This design was run with modified .lib files in place of the original ASAP7 PDK's. Gate delays, capacitances and power were changed (see the excerpt below), so these are not the results of the original ASAP7. The PDK's .lef, .gds and wire RC files are unchanged.

## src/rtl/apb_regbank.sv

```systemverilog
// APB3 slave register bank: RW config words, RO status words, CTRL and sticky IRQ status.
// Define APB_REGBANK_WAIT_EN to insert WAIT_CYCLES wait states per access.
module apb_regbank #(
  parameter int unsigned ADDR_W      = 12,
  parameter int unsigned N_RW        = 4,
  parameter int unsigned N_RO        = 2,
  parameter int unsigned N_IRQ       = 2,
  parameter int unsigned WAIT_CYCLES = 2
) (
  input  logic                I_PCLK,
  input  logic                I_PRESET,
  input  logic                I_PSEL,
  input  logic                I_PENABLE,
  input  logic                I_PWRITE,
  input  logic [ADDR_W-1:0]   I_PADDR,
  input  logic [31:0]         I_PWDATA,
  output logic [31:0]         O_PRDATA,
  output logic                O_PREADY,
  output logic                O_PSLVERR,
  output logic [N_RW*32-1:0]  O_RW_REGS,
  input  logic [N_RO*32-1:0]  I_RO_DATA,
  input  logic [N_IRQ-1:0]    I_IRQ_EVT,
  output logic                O_CTRL_START,
  output logic                O_CTRL_RESET,
  output logic                O_IRQ
);

  localparam int unsigned CtrlIdx  = N_RW + N_RO;
  localparam int unsigned IstatIdx = CtrlIdx + 1;

  typedef enum logic [0:0] {StIdle, StAccess} state_e;

  state_e                   state_q, state_d;
  logic [N_RW-1:0][31:0]    rw_q, rw_d;
  logic                     irq_en_q, irq_en_d;
  logic [N_IRQ-1:0]         istat_q, istat_d, istat_clr;
  logic                     start_q, start_d;
  logic                     soft_rst_q, soft_rst_d;
  logic                     irq_q, irq_d;

  logic [31:0] word_idx;
  logic        wait_done;
  logic        pready;
  logic        ro_hit;
  logic        err;
  logic        commit;
  logic [31:0] rdata;

  assign word_idx = 32'(I_PADDR[ADDR_W-1:2]);

`ifdef APB_REGBANK_WAIT_EN
  logic [3:0] wcnt_q, wcnt_d;

  assign wait_done = (wcnt_q == 4'd0);

  always_comb begin
    wcnt_d = wcnt_q;
    if (state_q == StIdle) begin
      if (I_PSEL && !I_PENABLE) begin
        wcnt_d = 4'(WAIT_CYCLES);
      end
    end else if (wcnt_q != 4'd0) begin
      wcnt_d = wcnt_q - 4'd1;
    end
  end

  always_ff @(posedge I_PCLK) begin
    if (I_PRESET) begin
      wcnt_q <= 4'd0;
    end else begin
      wcnt_q <= wcnt_d;
    end
  end
`else
  logic unused_wait_cfg;
  assign unused_wait_cfg = |WAIT_CYCLES;
  assign wait_done       = 1'b1;
`endif

  // Reset masks completion so a transfer caught by reset can never commit.
  assign pready = (state_q == StAccess) && wait_done && I_PSEL && I_PENABLE && !I_PRESET;

  always_comb begin
    ro_hit = (word_idx >= N_RW) && (word_idx < N_RW + N_RO);
    err    = (I_PADDR[1:0] != 2'b00) || (word_idx >= N_RW + N_RO + 2) || (I_PWRITE && ro_hit);
  end

  assign commit = pready && I_PWRITE && !err;

  always_comb begin
    state_d = state_q;
    case (state_q)
      StIdle:   if (I_PSEL && !I_PENABLE) state_d = StAccess;
      StAccess: if (pready || !I_PSEL) state_d = StIdle;
      default:  state_d = StIdle;
    endcase
  end

  always_comb begin
    rdata = '0;
    for (int unsigned i = 0; i < N_RW; i++) begin
      if (word_idx == i) rdata = rw_q[i];
    end
    for (int unsigned i = 0; i < N_RO; i++) begin
      if (word_idx == N_RW + i) rdata = I_RO_DATA[32*i +: 32];
    end
    if (word_idx == CtrlIdx) rdata[2] = irq_en_q;
    if (word_idx == IstatIdx) rdata[N_IRQ-1:0] = istat_q;
  end

  always_comb begin
    rw_d       = rw_q;
    irq_en_d   = irq_en_q;
    istat_clr  = '0;
    start_d    = 1'b0;
    soft_rst_d = 1'b0;
    if (commit) begin
      for (int unsigned i = 0; i < N_RW; i++) begin
        if (word_idx == i) rw_d[i] = I_PWDATA;
      end
      if (word_idx == CtrlIdx) begin
        start_d    = I_PWDATA[0];
        soft_rst_d = I_PWDATA[1];
        irq_en_d   = I_PWDATA[2];
      end
      if (word_idx == IstatIdx) istat_clr = I_PWDATA[N_IRQ-1:0];
    end
    // OR-ing events after the clear lets a same-cycle event win.
    istat_d = (istat_q & ~istat_clr) | I_IRQ_EVT;
    irq_d   = (|istat_q) && irq_en_q;
  end

  always_ff @(posedge I_PCLK) begin
    if (I_PRESET) begin
      state_q    <= StIdle;
      rw_q       <= '0;
      irq_en_q   <= 1'b0;
      istat_q    <= '0;
      start_q    <= 1'b0;
      soft_rst_q <= 1'b0;
      irq_q      <= 1'b0;
    end else begin
      state_q    <= state_d;
      rw_q       <= rw_d;
      irq_en_q   <= irq_en_d;
      istat_q    <= istat_d;
      start_q    <= start_d;
      soft_rst_q <= soft_rst_d;
      irq_q      <= irq_d;
    end
  end

  assign O_PREADY     = pready;
  assign O_PSLVERR    = pready && err;
  assign O_PRDATA     = (pready && !I_PWRITE && !err) ? rdata : 32'd0;
  assign O_RW_REGS    = rw_q;
  assign O_CTRL_START = start_q;
  assign O_CTRL_RESET = soft_rst_q;
  assign O_IRQ        = irq_q;

endmodule
```

## config.mk

```make
export PLATFORM = asap7
export DESIGN_NAME = apb_regbank
export DESIGN_NICKNAME = d
export VERILOG_FILES = /design/src/rtl/apb_regbank.sv
export SDC_FILE = /design/constraint.sdc
export NUM_CORES = 1
export LEC_CHECK = 0
export BUFFER_PORTS_ARGS = -buffer_cell BUFx2_ASAP7_75t_R
export CAP_MARGIN = 5
export CORE_ASPECT_RATIO = 2
export CORE_MARGIN = 1.5
export CORE_UTILIZATION = 40
export CORNER = TC
export DETAILED_ROUTE_END_ITERATION = 7
export GPL_TIMING_DRIVEN = 0
export PLACE_DENSITY = 0.76
export SLEW_MARGIN = 20
export SYNTH_ARGS = -nofsm -noshare
export SYNTH_HDL_FRONTEND = slang
export SYNTH_SLANG_ARGS = --single-unit
export TC_NLDM_LIB_FILES = /design/modified/asap7sc7p5t_AO_RVT_TT_nldm_211120.lib /design/modified/asap7sc7p5t_INVBUF_RVT_TT_nldm_220122.lib /design/modified/asap7sc7p5t_OA_RVT_TT_nldm_211120.lib /design/modified/asap7sc7p5t_SIMPLE_RVT_TT_nldm_211120.lib /design/modified/asap7sc7p5t_SEQ_RVT_TT_nldm_220123.lib
```

## constraint.sdc

```tcl
# times in ps, capacitances in fF
create_clock -name I_PCLK -period 400 [get_ports I_PCLK]
set_clock_uncertainty 15 [all_clocks]
set_input_delay 60 -clock I_PCLK [delete_from_list [all_inputs] [get_ports I_PCLK]]
set_output_delay 60 -clock I_PCLK [all_outputs]
set_load 5 [all_outputs]
```

## asap7_excerpts/config.mk

```make
# From asap7/config.mk (excerpt)
# The design's config.mk overrides what is set with ?=.
export DONT_USE_CELLS          = *x1p*_ASAP7* *xp*_ASAP7*
export DONT_USE_CELLS          += SDF* ICG*
export PLACE_DENSITY ?= 0.60
export MIN_ROUTING_LAYER       ?= M2
export MIN_CLK_ROUTING_LAYER   ?= M4
export MAX_ROUTING_LAYER       ?= M7
```

## asap7_excerpts/tech.lef

```lef
# From asap7/lef/asap7_tech_1x_201209.lef (excerpt)
LAYER M1
  TYPE ROUTING ;
  DIRECTION VERTICAL ;
  PITCH 0.036 ;
  WIDTH 0.018 ;
END M1
LAYER M2
  TYPE ROUTING ;
  DIRECTION HORIZONTAL ;
  WIDTH 0.018 ;
  PITCH 0.045 0.036 ;
END M2
LAYER M3
  TYPE ROUTING ;
  DIRECTION VERTICAL ;
  PITCH 0.036 ;
  WIDTH 0.018 ;
END M3
LAYER M4
  TYPE ROUTING ;
  DIRECTION HORIZONTAL ;
  PITCH 0.048 ;
  WIDTH 0.024 ;
END M4
LAYER M5
  TYPE ROUTING ;
  DIRECTION VERTICAL ;
  PITCH 0.048 ;
  WIDTH 0.024 ;
END M5
LAYER M6
  TYPE ROUTING ;
  DIRECTION HORIZONTAL ;
  PITCH 0.064 ;
  WIDTH 0.032 ;
END M6
LAYER M7
  TYPE ROUTING ;
  DIRECTION VERTICAL ;
  PITCH 0.064 ;
  WIDTH 0.032 ;
  TYPE ROUTING ;
  DIRECTION VERTICAL ;
END M7
# From asap7/lef/asap7sc7p5t_28_R_1x_220121a.lef (excerpt)
SITE asap7sc7p5t
  CLASS CORE ;
  SIZE 0.054 BY 0.270 ;
END asap7sc7p5t
```

## asap7_excerpts/setRC.tcl

```tcl
# From asap7/setRC.tcl (excerpt)
# Resistance in kohm and capacitance in fF, per um of wire. Final timing uses extracted values instead.
set_layer_rc -layer M2 -resistance 4.62311E-02 -capacitance 1.84542E-01
set_layer_rc -layer M3 -resistance 3.63251E-02 -capacitance 1.53955E-01
set_layer_rc -layer M4 -resistance 2.03083E-02 -capacitance 1.89434E-01
set_layer_rc -layer M5 -resistance 1.93005E-02 -capacitance 1.71593E-01
set_layer_rc -layer M6 -resistance 1.18619E-02 -capacitance 1.76146E-01
set_layer_rc -layer M7 -resistance 1.25311E-02 -capacitance 1.47030E-01
set_wire_rc -signal -resistance 3.23151E-02 -capacitance 1.73323E-01
set_wire_rc -clock -resistance 5.13971E-02 -capacitance 1.44549E-01
```

## asap7_excerpts/modified/cells.lib

```liberty
/* Modified .lib (not the original ASAP7 values) */
/* Excerpt of the modified library that the flow read. It holds, for a selection of cell families,
   the type with the most instances after synthesis (run 1). Some cells of the worst setup path
   after layout (run 1) are included. Some of that path's arcs have their delay table, with only the
   index points near the path's slews and loads. Of an arc's conditions, only those that set its
   delay on the path are kept. Further tables are examples, with their first few index points only.
   Units and nominal conditions, the same in each file, are given once. Everything else is left out.
   */
/* /design/modified/asap7sc7p5t_AO_RVT_TT_nldm_211120.lib (modified) */
library (asap7sc7p5t_AO_RVT_TT_nldm_211120) {
  delay_model : table_lookup;
  capacitive_load_unit (1,ff);
  leakage_power_unit : "1pW";
  time_unit : "1ps";
  voltage_unit : "1V";
  nom_voltage : 0.7;
  lu_table_template (delay_template_7x7_x1) {
    variable_1 : input_net_transition;
    variable_2 : total_output_net_capacitance;
  }
  cell (AO21x1_ASAP7_75t_R) {
    area : 0.08748;
    leakage_power () {
      value : 88.5731;
    }
    pin (Y) {
      direction : output;
      function : "(A1 * A2) + (B)";
    }
    pin (A1) {
      direction : input;
      capacitance : 0.689471;
      rise_capacitance : 0.689471;
      fall_capacitance : 0.678874;
    }
    pin (A2) {
      direction : input;
      capacitance : 0.706825;
      rise_capacitance : 0.706825;
      fall_capacitance : 0.706316;
    }
    pin (B) {
      direction : input;
      capacitance : 0.707714;
      rise_capacitance : 0.699992;
      fall_capacitance : 0.707714;
    }
  }
  cell (AOI21x1_ASAP7_75t_R) {
    area : 0.11664;
    pin (Y) {
      direction : output;
      function : "(!A1 * !B) + (!A2 * !B)";
      timing () {
        related_pin : "A2";
        timing_sense : negative_unate;
        timing_type : combinational;
        cell_rise (delay_template_7x7_x1) {
          index_1 ("5, 10, 20, 40");
          index_2 ("0.72, 1.44");
          values ( \
            "9.9458, 12.69", \
            "11.276, 14.054", \
            "13.6928, 16.6546", \
            "17.1461, 20.7154" \
          );
        }
      }
    }
    pin (A1) {
      direction : input;
      capacitance : 1.37952;
      rise_capacitance : 1.36255;
      fall_capacitance : 1.37952;
    }
    pin (A2) {
      direction : input;
      capacitance : 1.19448;
      rise_capacitance : 1.19448;
      fall_capacitance : 1.19346;
    }
    pin (B) {
      direction : input;
      capacitance : 1.40662;
      rise_capacitance : 1.40662;
      fall_capacitance : 1.40418;
    }
  }
}
/* /design/modified/asap7sc7p5t_INVBUF_RVT_TT_nldm_220122.lib (modified) */
library (asap7sc7p5t_INVBUF_RVT_TT_nldm_211120) {
  lu_table_template (delay_template_7x7_x1) {
    variable_1 : input_net_transition;
    variable_2 : total_output_net_capacitance;
  }
  cell (BUFx2_ASAP7_75t_R) {
    area : 0.0729;
    leakage_power () {
      value : 85.9484;
    }
    pin (Y) {
      direction : output;
      function : "A";
    }
    pin (A) {
      direction : input;
      capacitance : 0.747991;
      rise_capacitance : 0.747991;
      fall_capacitance : 0.747922;
    }
  }
  cell (BUFx6f_ASAP7_75t_R) {
    area : 0.1458;
    pin (Y) {
      direction : output;
      function : "A";
      timing () {
        related_pin : "A";
        timing_sense : positive_unate;
        timing_type : combinational;
        cell_fall (delay_template_7x7_x1) {
          index_1 ("40, 80");
          index_2 ("5.76, 11.52, 23.04");
          values ( \
            "32.8586, 37.1861, 44.6903", \
            "42.3058, 46.8139, 54.5124" \
          );
        }
      }
    }
    pin (A) {
      direction : input;
      capacitance : 1.68402;
      rise_capacitance : 1.68237;
      fall_capacitance : 1.68402;
    }
  }
  cell (INVx1_ASAP7_75t_R) {
    area : 0.04374;
    leakage_power () {
      value : 55.2515;
    }
    pin (Y) {
      direction : output;
      function : "!A";
      timing () {
        related_pin : "A";
        timing_sense : negative_unate;
        timing_type : combinational;
        cell_rise (delay_template_7x7_x1) {
          index_1 ("5, 10, 20");
          index_2 ("0.72, 1.44");
          values ( \
            "6.21643, 8.85712", \
            "7.82942, 10.4543", \
            "10.4339, 13.7417" \
          );
        }
      }
    }
    pin (A) {
      direction : input;
      capacitance : 0.706718;
      rise_capacitance : 0.706718;
      fall_capacitance : 0.706398;
    }
  }
}
/* /design/modified/asap7sc7p5t_OA_RVT_TT_nldm_211120.lib (modified) */
library (asap7sc7p5t_OA_RVT_TT_nldm_211120) {
  lu_table_template (delay_template_7x7_x1) {
    variable_1 : input_net_transition;
    variable_2 : total_output_net_capacitance;
  }
  power_lut_template (power_template_7x7_x1) {
    variable_1 : input_transition_time;
    variable_2 : total_output_net_capacitance;
  }
  cell (OA211x2_ASAP7_75t_R) {
    area : 0.11664;
    leakage_power () {
      value : 153.693;
    }
    pin (Y) {
      direction : output;
      function : "(A1 * B * C) + (A2 * B * C)";
      timing () {
        related_pin : "B";
        timing_sense : positive_unate;
        timing_type : combinational;
        when : "(A1 * A2 * C)";
        cell_fall (delay_template_7x7_x1) {
          index_1 ("10, 20, 40");
          index_2 ("1.44, 2.88");
          values ( \
            "40.5189, 44.9659", \
            "44.1494, 48.5749", \
            "52.5006, 56.8676" \
          );
        }
      }
      internal_power () {
        related_pin : "C";
        when : "(!A1 * A2 * B)";
        rise_power (power_template_7x7_x1) {
          index_1 ("5, 10, 20");
          index_2 ("1.44, 2.88, 5.76");
          values ( \
            "0.124067, 0.128142, 0.133349", \
            "0.122767, 0.126934, 0.132499", \
            "0.121842, 0.125689, 0.130919" \
          );
        }
      }
    }
    pin (A1) {
      direction : input;
      capacitance : 0.683329;
      rise_capacitance : 0.676372;
      fall_capacitance : 0.683329;
    }
    pin (A2) {
      direction : input;
      capacitance : 0.723671;
      rise_capacitance : 0.723311;
      fall_capacitance : 0.723671;
    }
    pin (B) {
      direction : input;
      capacitance : 0.551337;
      rise_capacitance : 0.551337;
      fall_capacitance : 0.542569;
    }
    pin (C) {
      direction : input;
      capacitance : 0.566236;
      rise_capacitance : 0.566236;
      fall_capacitance : 0.554198;
    }
  }
}
/* /design/modified/asap7sc7p5t_SIMPLE_RVT_TT_nldm_211120.lib (modified) */
library (asap7sc7p5t_SIMPLE_RVT_TT_nldm_211120) {
  lu_table_template (delay_template_7x7_x1) {
    variable_1 : input_net_transition;
    variable_2 : total_output_net_capacitance;
  }
  power_lut_template (power_template_7x7_x1) {
    variable_1 : input_transition_time;
    variable_2 : total_output_net_capacitance;
  }
  cell (AND2x2_ASAP7_75t_R) {
    area : 0.08748;
    leakage_power () {
      value : 130.314;
    }
    pin (Y) {
      direction : output;
      function : "(A * B)";
      timing () {
        related_pin : "A";
        timing_sense : positive_unate;
        timing_type : combinational;
        cell_rise (delay_template_7x7_x1) {
          index_1 ("5, 10");
          index_2 ("1.44, 2.88");
          values ( \
            "17.8557, 21.1482", \
            "18.9687, 22.2513" \
          );
        }
      }
    }
    pin (A) {
      direction : input;
      capacitance : 0.541325;
      rise_capacitance : 0.541325;
      fall_capacitance : 0.526515;
    }
    pin (B) {
      direction : input;
      capacitance : 0.589481;
      rise_capacitance : 0.589148;
      fall_capacitance : 0.589481;
    }
  }
  cell (NAND2x1_ASAP7_75t_R) {
    area : 0.08748;
    leakage_power () {
      value : 97.622;
    }
    pin (Y) {
      direction : output;
      function : "(!A) + (!B)";
      timing () {
        related_pin : "A";
        timing_sense : negative_unate;
        timing_type : combinational;
        cell_rise (delay_template_7x7_x1) {
          index_1 ("5, 10, 20");
          index_2 ("0.72, 1.44");
          values ( \
            "14.3204, 18.411", \
            "16.6876, 20.9125", \
            "21.736, 25.8812" \
          );
        }
      }
      internal_power () {
        related_pin : "B";
        rise_power (power_template_7x7_x1) {
          index_1 ("5, 10");
          index_2 ("0.72, 1.44, 2.88");
          values ( \
            "0.131849, 0.137093, 0.141341", \
            "0.126662, 0.130771, 0.135524" \
          );
        }
      }
    }
    pin (A) {
      direction : input;
      capacitance : 1.0991;
      rise_capacitance : 1.0991;
      fall_capacitance : 1.05891;
    }
    pin (B) {
      direction : input;
      capacitance : 1.09927;
      rise_capacitance : 1.09762;
      fall_capacitance : 1.09927;
    }
  }
  cell (NOR2x1_ASAP7_75t_R) {
    area : 0.08748;
    leakage_power () {
      value : 52.5202;
    }
    pin (Y) {
      direction : output;
      function : "(!A * !B)";
      timing () {
        related_pin : "A";
        timing_sense : negative_unate;
        timing_type : combinational;
        cell_rise (delay_template_7x7_x1) {
          index_1 ("5, 10");
          index_2 ("0.72, 1.44");
          values ( \
            "9.4011, 12.243", \
            "10.9242, 13.7885" \
          );
        }
      }
    }
    pin (A) {
      direction : input;
      capacitance : 1.23167;
      rise_capacitance : 1.1854;
      fall_capacitance : 1.23167;
    }
    pin (B) {
      direction : input;
      capacitance : 1.25113;
      rise_capacitance : 1.25113;
      fall_capacitance : 1.24809;
    }
  }
  cell (OR3x1_ASAP7_75t_R) {
    area : 0.08748;
    pin (Y) {
      direction : output;
      function : "(A) + (B) + (C)";
      timing () {
        related_pin : "A";
        timing_sense : positive_unate;
        timing_type : combinational;
        cell_fall (delay_template_7x7_x1) {
          index_1 ("20, 40");
          index_2 ("0.72, 1.44, 2.88");
          values ( \
            "37.9596, 42.5509, 50.1206", \
            "44.964, 49.6591, 57.3106" \
          );
        }
      }
    }
    pin (A) {
      direction : input;
      capacitance : 0.65066;
      rise_capacitance : 0.65066;
      fall_capacitance : 0.648353;
    }
    pin (B) {
      direction : input;
      capacitance : 0.608368;
      rise_capacitance : 0.595917;
      fall_capacitance : 0.608368;
    }
    pin (C) {
      direction : input;
      capacitance : 0.608683;
      rise_capacitance : 0.59507;
      fall_capacitance : 0.608683;
    }
  }
  cell (OR4x1_ASAP7_75t_R) {
    area : 0.10206;
    leakage_power () {
      value : 58.6258;
    }
    pin (Y) {
      direction : output;
      function : "(A) + (B) + (C) + (D)";
      timing () {
        related_pin : "D";
        timing_sense : positive_unate;
        timing_type : combinational;
        cell_fall (delay_template_7x7_x1) {
          index_1 ("5, 10, 20");
          index_2 ("2.88, 5.76");
          values ( \
            "60.5999, 74.742", \
            "61.8761, 76.023", \
            "64.2884, 78.4264" \
          );
        }
      }
    }
    pin (A) {
      direction : input;
      capacitance : 0.655793;
      rise_capacitance : 0.655793;
      fall_capacitance : 0.651748;
    }
    pin (B) {
      direction : input;
      capacitance : 0.60704;
      rise_capacitance : 0.595181;
      fall_capacitance : 0.60704;
    }
    pin (C) {
      direction : input;
      capacitance : 0.602555;
      rise_capacitance : 0.590732;
      fall_capacitance : 0.602555;
    }
    pin (D) {
      direction : input;
      capacitance : 0.623955;
      rise_capacitance : 0.610271;
      fall_capacitance : 0.623955;
    }
  }
  cell (OR5x1_ASAP7_75t_R) {
    area : 0.11664;
    pin (Y) {
      direction : output;
      function : "(A) + (B) + (C) + (D) + (E)";
      timing () {
        related_pin : "A";
        timing_sense : positive_unate;
        timing_type : combinational;
        cell_fall (delay_template_7x7_x1) {
          index_1 ("5, 10, 20, 40");
          index_2 ("1.44, 2.88, 5.76");
          values ( \
            "52.9318, 62.2428, 77.4244", \
            "53.9288, 63.234, 78.4297", \
            "56.588, 65.8806, 81.074", \
            "63.2803, 72.5421, 87.9538" \
          );
        }
      }
    }
    pin (A) {
      direction : input;
      capacitance : 0.568327;
      rise_capacitance : 0.568327;
      fall_capacitance : 0.566827;
    }
    pin (B) {
      direction : input;
      capacitance : 0.516634;
      rise_capacitance : 0.503972;
      fall_capacitance : 0.516634;
    }
    pin (C) {
      direction : input;
      capacitance : 0.514807;
      rise_capacitance : 0.501781;
      fall_capacitance : 0.514807;
    }
    pin (D) {
      direction : input;
      capacitance : 0.5155;
      rise_capacitance : 0.502745;
      fall_capacitance : 0.5155;
    }
    pin (E) {
      direction : input;
      capacitance : 0.556538;
      rise_capacitance : 0.54286;
      fall_capacitance : 0.556538;
    }
  }
}
/* /design/modified/asap7sc7p5t_SEQ_RVT_TT_nldm_220123.lib (modified) */
library (asap7sc7p5t_SEQ_RVT_TT_nldm_220123) {
  lu_table_template (delay_template_7x7) {
    variable_1 : input_net_transition;
    variable_2 : total_output_net_capacitance;
  }
  power_lut_template (passive_power_template_7x1) {
    variable_1 : input_transition_time;
  }
  cell (DFFHQNx1_ASAP7_75t_R) {
    area : 0.2916;
    leakage_power () {
      value : 144.734;
    }
    pin (QN) {
      direction : output;
      function : "IQN";
      timing () {
        related_pin : "CLK";
        timing_sense : non_unate;
        timing_type : rising_edge;
        cell_rise (delay_template_7x7) {
          index_1 ("5, 10");
          index_2 ("0.72, 1.44, 2.88");
          values ( \
            "36.5708, 40.3716, 46.562", \
            "37.9168, 41.722, 47.9137" \
          );
        }
      }
    }
    pin (CLK) {
      direction : input;
      capacitance : 0.474736;
      rise_capacitance : 0.474467;
      fall_capacitance : 0.474736;
      internal_power () {
        when : "(!D * !QN)";
        fall_power (passive_power_template_7x1) {
          index_1 ("5, 10");
          values ( \
            "0.659913, 0.655966" \
          );
        }
      }
    }
    pin (D) {
      direction : input;
      capacitance : 0.558822;
      rise_capacitance : 0.558822;
      fall_capacitance : 0.555706;
    }
    ff (IQN,IQNN) {
      clocked_on : "CLK";
      next_state : "!D";
    }
  }
}
```

The following results are with the modified .lib, not the original.
-- Yosys cells after proc, flatten, opt, wreduce, memory -nomap -nowiden
Cells that the tools add are included.
- output and inout port bits: 165
- bits of input ports: 115
- word-level logic and storage cells: 69
- register bits: 135
- magnitude comparators: 3
- bitwise gates (word level): 6
- reductions and logical operators: 29
- mux-type cells: 14
- equal/unequal tests: 7
- operators with widths (operator ; count):
    two-way mux 32 bit ; 7
    == test 10 x 3 -> 1 bit (second input constant) ; 4
    logical NOT 32 bit ; 1
    == test 10 x 2 -> 1 bit (second input constant) ; 2
    logical AND 1 bit ; 12
    == test 10 x 1 -> 1 bit (second input constant) ; 1
    >= comparator 10 x 3 -> 1 bit (second input constant) ; 1
    >= comparator 10 x 4 -> 1 bit (second input constant) ; 1
    less-than comparator 10 x 3 -> 1 bit (second input constant) ; 1
    AND reduction 2 bit ; 5
    two-way mux 2 bit ; 3
    logical NOT 1 bit ; 5
    logical OR 1 bit ; 3
    two-way mux 1 bit ; 3
    inverter 1 bit ; 3
    OR reduction 3 bit ; 1
    AND 2 bit ; 1
    inverter 2 bit ; 1
    OR 2 bit ; 1
    one-hot mux 1 bit (2 select lines) ; 1
    nonzero test 2 bit ; 1
    OR reduction 2 bit ; 1

-- Depth between registers and ports, before layout
Gate-level depths: netlist (run 1).
- depth after elaboration: 10
- gate-level depth with buffers: 8

-- Worst setup path after synthesis (run 1)
Ideal clock, no wire load.
- path kind: input port to output port
- start point: input port I_PADDR[9]
- end point: output port O_PRDATA[0]
- data arrival time: 369.2 ps
- setup slack: -44.2 ps
- required time: 325.0 ps
- cell stages on the path: 7
- cells stage by stage: OR4x1 > BUFx6f > OR5x1 > BUFx3 > OR3x1 > OA211x2 > AOI21x1
- longest elaborated chain between the ends: 9
- ends and longest elaborated chain (element ; RTL line ; text):
    from (decl) ; 15 ; input logic [ADDR_W-1:0] I_PADDR,
    logical NOT 32 bit ; 102 ; if (word_idx == i) rdata = rw_q[i];
    two-way mux 32 bit (4 in a row) ; 102 ;
    two-way mux 32 bit (2 in a row) ; 105 ; if (word_idx == N_RW + i) rdata = I_RO_DATA[32*i +: 32];
    two-way mux 2 bit ; 108 ; if (word_idx == IstatIdx) rdata[N_IRQ-1:0] = istat_q;
    two-way mux 32 bit * ; 155 ; assign O_PRDATA = (pready && !I_PWRITE && !err) ? rdata : 32'd0;
    to (decl) ; 17 ; output logic [31:0] O_PRDATA,
Mark *: on every way between the ends. The rest lies on a longest branch, timed or not.

-- Worst setup path after layout (run 1)
- start point: input port I_PADDR[6]
- end point: output port O_PRDATA[0]
The elaborated chain is that of the path after synthesis.

-- Use of the excerpt's cells after synthesis (run 1)
- cells by type (cell ; count ; area of all instances (µm²)):
    OA211x2 ; 154 ; 17.963
    INVx1 ; 153 ; 6.692
    DFFHQNx1 ; 135 ; 39.366
    NAND2x1 ; 115 ; 10.060
    BUFx2 ; 42 ; 3.062
    AO21x1 ; 35 ; 3.062
    OR4x1 ; 21 ; 2.143
    NOR2x1 ; 16 ; 1.400
    AND2x2 ; 10 ; 0.875
    AOI21x1 ; 5 ; 0.583
    OR3x1 ; 5 ; 0.437
    OR5x1 ; 4 ; 0.467
    BUFx6f ; 2 ; 0.292
    other types (21) ; 132 ; 18.327
    total ; 829 ; 104.728

-- Cell delays on the worst setup path of the routed design (run 1)
Loads are pin plus wire capacitance. Wire resistance can move a delay away from a plain table lookup.
- path kind: input port to output port
- input arrival: 60.0 ps
- arc by arc (cell ; pins ; edge in and out ; wire delay to the input (ps) ; input slew (ps) ; fanout ; output load (fF) ; cell delay (ps)):
    BUFx12f ; A -> Y ; fall -> fall ; 0.3 ; 0.9 ; 2 ; 1.92 ; 14.6
    OR4x1 ; D -> Y ; fall -> fall ; 0.3 ; 6.7 ; 2 ; 3.65 ; 64.4
    BUFx3 ; A -> Y ; fall -> fall ; 0.9 ; 45.2 ; 5 ; 4.71 ; 37.6
    OR5x1 ; A -> Y ; fall -> fall ; 0.6 ; 19.1 ; 2 ; 3.30 ; 67.6
    BUFx6f ; A -> Y ; fall -> fall ; 0.5 ; 45.4 ; 10 ; 11.44 ; 36.6
    OR3x1 ; A -> Y ; fall -> fall ; 1.5 ; 23.3 ; 1 ; 0.92 ; 40.3
    OA211x2 ; B -> Y ; fall -> fall ; 0.1 ; 17.3 ; 1 ; 1.39 ; 43.0
    AOI21x1 ; A2 -> Y ; fall -> rise ; 0.1 ; 16.6 ; 1 ; 1.03 ; 14.1
    BUFx3 ; A -> Y ; rise -> rise ; 0.1 ; 28.8 ; 1 ; 5.35 ; 31.5
- data arrival time: 415.0 ps
- required time: 325.0 ps
- setup slack: -90.0 ps

The following results are with the modified .lib, not the original.
==> results of run 1 <==
==> cell type report <==
cell class,instances,area [um^2],share of cell area
Tap cell,168,4.90,0.0336
Timing Repair Buffer,340,27.6,0.189
Clock inverter,9,0.685,0.00469
Buffer,72,9.11,0.0624
Sequential cell,135,39.4,0.270
Clock buffer,23,6.01,0.0412
Multi-Input combinational cell,468,51.6,0.353
Inverter,153,6.69,0.0458
==> sequential cells by signal (all words and copies together), names as in the netlist <==
signal,cells
O_CTRL_RESET,1
istat_q,2
O_IRQ,1
state_q,1
O_CTRL_START,1
irq_en_q,1
O_RW_REGS,128
==> worst max-delay path, stage by stage <==
cell,delay (ps)
BUFx12f,15
OR4x1,64
BUFx3,38
OR5x1,68
BUFx6f,37
OR3x1,40
OA211x2,43
AOI21x1,14
BUFx3,32
==> cell usage in the layout, fill, tap and decap left out, types with 10 or more instances in the layout <==
cell      instances
OA222x2          20
BUFx3            36
NOR2x1           12
AO32x1           12
AO21x1           35
OAI22x1          26
BUFx12f          17
BUFx16f          16
OA211x2         154
OR4x1            19
BUFx6f           37
OA21x2           11
BUFx2           316
INVx1           154
DFFHQNx1        135
NAND2x1         114
AND2x2           10
==> metal layers <==
layer | vias up | share of wire | global-route usage | wire, um
M7 | - | 0 | 0 | 0
M6 | 0 | 0 | 0 | 0
M5 | 0 | 0.055 | 0.0477 | 239
M4 | 206 | 0.12 | 0.0473 | 503
M3 | 998 | 0.50 | 0.290 | 2160
M2 | 5411 | 0.33 | 0.267 | 1400
M1 | 3636 | - | - | -
==> stage by stage <==
step | worst slack (ps) | TNS (ps) | cells | power [mW] | instance area, um^2
2_1_floorplan | -35.7 | -631 | 829 | 0.494 | 106
3_3_place_gp | -118 | -7198 | 1274 | 0.526 | 131
3_5_place_dp | -118 | -7175 | 1274 | 0.527 | 131
4_1_cts | -89.1 | -2564 | 1361 | 1.03 | 145
5_1_grt | -95.0 | -2808 | 1368 | 1.04 | 146
6_report | -90.0 | -2632 | 1368 | 1.03 | 146
==> cell families after synthesis <==
group,Yosys count,synth area share
compound gates,277,0.320
buf+inv,226,0.136
flops,135,0.376
simple gates,191,0.169
==> final timing paths <==
| kind | start | to | slack (ps) | cells past startpoint |
|---|---|---|---|---|
| worst min register to register | irq_en_q | O_IRQ | 43 | 2 |
| worst max-delay path | I_PADDR[6] | O_PRDATA[0] | -90 | 9 |
| worst max register to register | state_q | O_RW_REGS[117] | 38 | 7 |
| worst min-delay path | I_PWDATA[1] | O_CTRL_RESET | 4 | 3 |
==> power by group <==
part,total (mW),internal [mW],switching [mW]
clock,0.508,0.294,0.215
combinational,0.0597,0.0245,0.0351
sequential,0.463,0.462,0.000692
==> repair_timing <==
item	in CTS	in global routing
gates resized for setup	91	17
setup buffers	8	7
pin swaps	17	8
gates cloned	4	1
hold endpoints to repair	134	0
hold buffers	43	0
setup endpoints to repair	32	32
==> results.md, run 1 <==
* Area Overhead vs Synth at 39.4%
* Final Hold Violating Endpoints at 0
* Fmax at 2.04 GHz
* First-pass GRT wire length at 5950 um
* DR DRC count at 0
* Clk buf depth at 2
* Fraction of registers with async set/reset at 0
* Startpoint Class: primary input
* Arrival time at the worst endpoint at 415 ps
* Yosys cell types at 34
* Setup CP Type: in2out
* Global route overflow at 0
* Clock slew at reported path FFs at 14 ps
* DRT iter0 DRCs at 204
* Core ar. at 258 um^2
* Fin util at 0.565
* # port buffers at 277
* Hold WC Path Type: in2reg
* FP Rows at 84
* Final WS setup at -90.0 ps
* Clk root buf: BUFx8
* Violated checks: negative setup slack
* Routed Antenna Nets at 0
* Vias per Instance at 7.49
* Post-Synthesis Cell Area at 105 um^2
* Ys Warns at 1
* Pins Over Slew Limit at 0
* DIE WIDTH at 14.4 um
* CP Max Fanout at 10
* TritonCTS buffer count at 17
* Vias in the first global route at 9,214
* N_diodes at 0
* Status: finished, violations left
* Fillers at 1,404
* Routability congestion estimate at 0.564
* Wirelength per Cell at 3.15 um
* Final worst path period need at 490 ps
* Pwr dens at 7060 nW/um^2
* GRT Total Usage at 0.134
* Router iterations before antenna repair at 4
* Final period util at 1.23
* Synth cell count leaders: OA211x2, INVx1, DFFHQNx1, NAND2x1, BUFx2
* Via count at 10,300
* Worst Tran Pin Value at 90.8 ps
* HPWL Detailed at 3180 um
* Cell with the most instances after synthesis: OA211x2
* Worst-Skew Late Latency at 103 ps
* Syn avg cell area at 0.126 um^2
* Ranking of synthesized cells by area: DFFHQNx1, OA211x2, NAND2x1
* # nets final at 1,302
* Crit end category: primary output
* H-tree levels at 4
* Largest net degree at the start of global routing at 17
* Initial Utilization at 0.405
* I/O pin cnt at 280
* Post-synth net total at 944
* Seq cells post-synth at 135
* Register area share after synthesis at 0.376
* Clock sink count at 135
* Die area at 374 um^2
* Synth top area share at 0.376
* Crit path required time at 325 ps
* Worst vdd ir at 3.44 mV
* Setup violators final at 33
* Ratio of cells with drive above 1 in the final layout at 0.551
* MaxCap Viol Count at 0
* Leakage at 129 nW
* Synth area leader: DFFHQNx1
* Cells after synthesis at 829
* Relative slew slack at 0.716
* Top_reg_cell synth: DFFHQNx1
* RSZ-0062 raised after global routing: yes
* Die height at 25.9 um
* Hold_ws at 3.51 ps
* Final WL at 4310 um
* CTS tree: done
Power figures use the tool's default switching activity.
==> run 2, diff against run 1 <==
==> constraint.sdc (replaced) <==
# times in ps, capacitances in fF
create_clock -name I_PCLK -period 400 [get_ports I_PCLK]
set_clock_uncertainty 15 [all_clocks]
set_input_delay 80 -clock I_PCLK [delete_from_list [all_inputs] [get_ports I_PCLK]]
set_output_delay 80 -clock I_PCLK [all_outputs]
set_load 5 [all_outputs]
The following results are with the modified .lib, not the original.
==> run 2 against run 1 <==
  * The run still ends with negative setup slack unresolved
  * Wire length shrank 1.8%
  * Total power shrank 0.68%
  * Combinational power down 9.9%
  * Critical endpoint is now O_PRDATA[22]
  * Largest cell class unchanged
  * Highest routed layer unchanged
==> results.md, run 2 (synthesis results as in run 1) <==
* Status: finished, violations left
* Violated checks: negative setup slack
* Final period util at 1.33
* Hold Path End: O_RW_REGS[22]
* DIE WIDTH at 14.4 um
* Family with the most delay on the worst path: buffers and inverters
* CP bufs+invs at 5
* Routability congestion estimate at 0.574
* Top sig layer: M5
* CTS tree: done
* Final WL at 4230 um
* Commonest non-fill, non-tap cell in the layout: BUFx2
* Critical hold path startpoint: I_PWDATA[22]
* Commonest cells after routing, fill and taps aside: BUFx2, OA211x2, INVx1, DFFHQNx1, NAND2x2
* Clk root buf: BUFx8
* MaxCap Viol Count at 0
* Power Total at 1.02 mW
* I/O pin cnt at 280
* Worst reg2reg path depth at 6
* Final WS setup at -132 ps
* DR DRC count at 0
* RR Endpoint: O_RW_REGS[37]
* Fin util at 0.576
* CP Max Fanout at 10
* Vias per Instance at 7.57
* Setup violators final at 33
* P_int at 0.774 mW
* # port buffers at 277
* WL M2 at 1310 um
* Max incr delay on CP at 67 ps
* Clock slew at reported path FFs at 15 ps
* Leakage at 138 nW
* Hold WC Path Type: in2reg
* Largest register FFs at 128
* Fillers at 1,374
* Hold Path Depth at 2
* Crit path required time at 305 ps
* Slowest-stage cell, CP: OR4x1
* Ratio of cells with drive above 1 in the final layout at 0.612
* Fmax at 1.88 GHz
* Core ar. at 258 um^2
* Worst vdd ir at 3.63 mV
* Startpoint Class: primary input
* TritonCTS buffer count at 17
* Worst-Skew Late Latency at 101 ps
* Global route overflow at 0
* Reg-to-reg setup timing slack at 41 ps
* Clk buf depth at 2
* Setup CP Type: in2out
* Wirelength per Cell at 3.17 um
* DR WL M3 at 2180 um
* Die height at 25.9 um
* Pwr dens at 6880 nW/um^2
* Net Switching at 0.249 mW
* Routed Antenna Nets at 0
* Router iterations before antenna repair at 4
* Relative slew slack at 0.712
* Worst Tran Pin Value at 92.1 ps
* Critical-path cell list: BUFx12f, OR4x1, BUFx6f, OR4x1, BUFx6f, BUFx12f, OA22x2, OA211x2, AOI21x1, BUFx3
* Final Hold Violating Endpoints at 0
* Switching Fraction at 0.244
* WL M4 at 491 um
* Logic pwr share at 0.053
* Initial Utilization at 0.405
* Via count at 10,100
* Crit end category: primary output
* Die area at 374 um^2
* Final worst path period need at 532 ps
* First-pass GRT wire length at 5920 um
* Clock sink count at 135
* Area Overhead vs Synth at 42.1%
* N_diodes at 0
* HPWL Detailed at 3200 um
* Clock power share at 0.495
* Pins Over Slew Limit at 0
* # nets final at 1,266
* Sequential power share at 0.452
* Vias in the first global route at 9,244
* RSZ-0062 raised after global routing: yes
* DRT iter0 DRCs at 217
* Largest net degree at the start of global routing at 17
* Worst R2R Start: state_q
* FP Rows at 84
* CP Depth at 10
* H-tree levels at 4
* Arrival time at the worst endpoint at 437 ps
* GRT Total Usage at 0.134
## run 2: cell types whose count changed in the layout (fill, tap and decap cells not counted), sizes merged
cell and change:
INV +1, BUF -37
## run 2: how the worst max path moves through the flow
| stage | startpoint | end |
|---|---|---|
| 3_5_place_dp | I_PADDR[6] | O_PRDATA[0] |
| 3_3_place_gp | I_PADDR[6] | O_PRDATA[0] |
| 2_1_floorplan | I_PADDR[6] | O_PRDATA[0] |
| 6_report | I_PADDR[9] | O_PRDATA[22] |
| 5_1_grt | I_PADDR[8] | O_PRDATA[22] |
| 4_1_cts | I_PADDR[9] | O_PRDATA[22] |
## run 2: final cells by class
| type | count | area [um^2] | share of cell area |
|---|---|---|---|
| clock buffers | 22 | 5.89 | 0.0396 |
| plain buffers | 73 | 9.39 | 0.0631 |
| well taps | 168 | 4.90 | 0.0329 |
| repair buffers | 303 | 25.3 | 0.170 |
| clock inverters | 10 | 0.787 | 0.00529 |
| flip-flops and latches | 135 | 39.4 | 0.264 |
| multi-input cells | 468 | 56.5 | 0.380 |
| inverters | 153 | 6.69 | 0.0450 |
## run 2: per-layer routing
metal	track usage	vias to the layer above
M1	-	3564
M2	0.247	5419
M3	0.296	902
M4	0.0531	202
M5	0.0506	0
M6	0	0
M7	0	-
## run 2: power groups by stage
| stage | Sequential [mW] | Clock (mW) | Combinational [mW] |
|---|---|---|---|
| floorplan | 0.477 | 0 | 0.0175 |
| global placement | 0.477 | 0 | 0.0491 |
| detailed placement | 0.477 | 0 | 0.0494 |
| CTS | 0.463 | 0.506 | 0.0526 |
| global route | 0.462 | 0.521 | 0.0550 |
| finish | 0.463 | 0.507 | 0.0538 |
## run 2: stage by stage
step	std cells	instance area, um^2	TNS (ps)	setup slack (ps)	hold slack, ps
after floorplan	829	111	-3046	-75.7	25.9
after global placement	1274	136	-11928	-164	28.6
after detailed placement	1274	136	-11897	-165	29.0
after CTS	1329	148	-3687	-127	4.06
after global routing	1332	149	-3961	-133	4.34
final	1332	149	-3836	-132	7.83
## run 2: timing repair
action                                  CTS  global route
setup buffers                            13             1
hold buffers                              8             0
hold endpoints to repair                  6             0
endpoints found under the setup margin   33            33
resized for setup                       103            12
gates cloned                              2             2
pin swaps                                12             8
==> run 3, diff against run 2 <==
- CORE_UTILIZATION: 40 -> 41
- CTS_BUF_LIST: unset -> BUFx8_ASAP7_75t_R
- PLACE_DENSITY: 0.76 -> 0.77
The following results are with the modified .lib, not the original.
==> run 3 against run 2 <==
  * The run still ends with negative setup slack unresolved
  * Utilization rose by 1.4 points
  * First-iteration DRC count increased by 5.5%
  * Setup slack lost 2.9 ps
  * Clock power fell by 38%
  * Register-to-register slack got worse by 13 ps
  * Non-clock buffer count rose by 13
  * Final cell count grew 0.75%
  * Flip-flop and latch count unchanged
  * Final area up 0.19%
==> results.md, run 3 (synthesis results as in run 1) <==
* Status: finished, violations left
* Violated checks: negative setup slack
* Dpl ws at -157 ps
* CP Max Fanout at 5
* Final worst path period need at 535 ps
* GRT Total Usage at 0.136
* Clk buf depth at 2
* MaxCap Viol Count at 0
* Worst vdd ir at 5.12 mV
* Final WS setup at -135 ps
* DR DRC count at 0
* Commonest non-fill, non-tap cell in the layout: BUFx2
* FP Rows at 83
* Top sig layer: M5
* DR WL M3 at 2160 um
* Final Hold Violating Endpoints at 0
* Die height at 25.6 um
* Final period util at 1.34
* Final WL at 4310 um
* Crit end category: primary output
* Largest net degree at the start of global routing at 17
* Clk root buf: BUFx8
* Hold WC Path Type: in2reg
* WL M4 at 502 um
* Vias in the first global route at 9,237
* Global route overflow at 0
* Crit path required time at 305 ps
* Worst Tran Pin Value at 79.5 ps
* Pins Over Slew Limit at 0
* Setup CP Type: in2out
* Ratio of cells with drive above 1 in the final layout at 0.613
* CTS tree: done
* # nets final at 1,279
* # hold bufs at CTS at 0
* First-pass GRT wire length at 5900 um
* Startpoint Class: primary input
* Worst-Skew Late Latency at 79 ps
* Hold_ws at 5.71 ps
* N_diodes at 0
* Arrival time at the worst endpoint at 440 ps
* Die area at 366 um^2
* WL M2 at 1360 um
* Initial Utilization at 0.414
* Routed Antenna Nets at 0
* Commonest cells after routing, fill and taps aside: BUFx2, INVx1, OA211x2, DFFHQNx1, NAND2x2
* Wirelength per Cell at 3.21 um
* # port buffers at 277
* Fmax at 1.87 GHz
* Via count at 10,200
* Pwr dens at 5550 nW/um^2
* Relative slew slack at 0.751
* Routability congestion estimate at 0.571
* I/O pin cnt at 280
* Setup violators final at 102
* Clock slew at reported path FFs at 18 ps
* RSZ-0062 raised after global routing: yes
* H-tree levels at 4
* Clock sink count at 135
* Vias per Instance at 7.63
* DIE WIDTH at 14.3 um
* DRT iter0 DRCs at 229
* Fillers at 1,363
* HPWL Detailed at 3170 um
* Setup TNS at -4706 ps
* TritonCTS buffer count at 17
* Router iterations before antenna repair at 4
* Area Overhead vs Synth at 42.4%
* Leakage at 141 nW
* Largest register FFs at 128
* Core ar. at 253 um^2
run 3: changes by cell type in the layout (fill, tap and decap cells not counted), sizes merged:
cell / change
BUF: +8
INV: +4
run 3: final timing paths:
kind | slack [ps] | startpoint | end | cells after the start
setup / recovery | -135 | I_PADDR[9] | O_PRDATA[0] | 9
hold / removal | 6 | I_PRESET | O_IRQ | 2
setup reg to reg | 28 | state_q | O_RW_REGS[56] | 7
hold reg to reg | 30 | irq_en_q | O_IRQ | 1
run 3: layer usage:
layer  global-route usage  vias up
M1                      -     3589
M2                  0.256     5503
M3                  0.295      940
M4                 0.0515      210
M5                 0.0573        0
M6                      0        0
M7                      0        -
run 3: repair_timing:
action,CTS,global route
endpoints found under the setup margin,33,92
pin swaps,37,30
gates cloned,7,9
setup buffers,11,13
gates resized for setup,96,55
run 3: layout make-up:
cell class | instances | area, um^2 | share of cell area
multi-input cells | 468 | 56.6 | 0.380
flip-flops and latches | 135 | 39.4 | 0.264
repair buffers | 317 | 28.5 | 0.191
plain buffers | 72 | 9.19 | 0.0616
inverters | 153 | 6.69 | 0.0449
well taps | 166 | 4.84 | 0.0325
clock buffers | 17 | 2.97 | 0.0199
clock inverters | 14 | 0.991 | 0.00665
run 3: report_power, final:
part | internal (mW) | switching (mW)
sequential | 0.459 | 0.000801
combinational | 0.0200 | 0.0328
clock | 0.140 | 0.175
run 3: stage by stage:
step           instances  instance area [um^2]  power, mW   util
3_5_place_dp        1272                   136      0.527  0.536
5_1_grt             1342                   149      0.838  0.590
2_1_floorplan        829                   111      0.495      -
3_3_place_gp        1272                   136      0.526  0.536
4_1_cts             1321                   145      0.824  0.572
6_report            1342                   149      0.827  0.590
run 3: worst max-delay path, cell delays in order:
cell     delay, ps
BUFx12f         15
OR4x1           65
BUFx3           38
OR5x1           68
BUFx3           40
OR3x1           41
OA211x2         45
AOI21x1         13
BUFx3           31
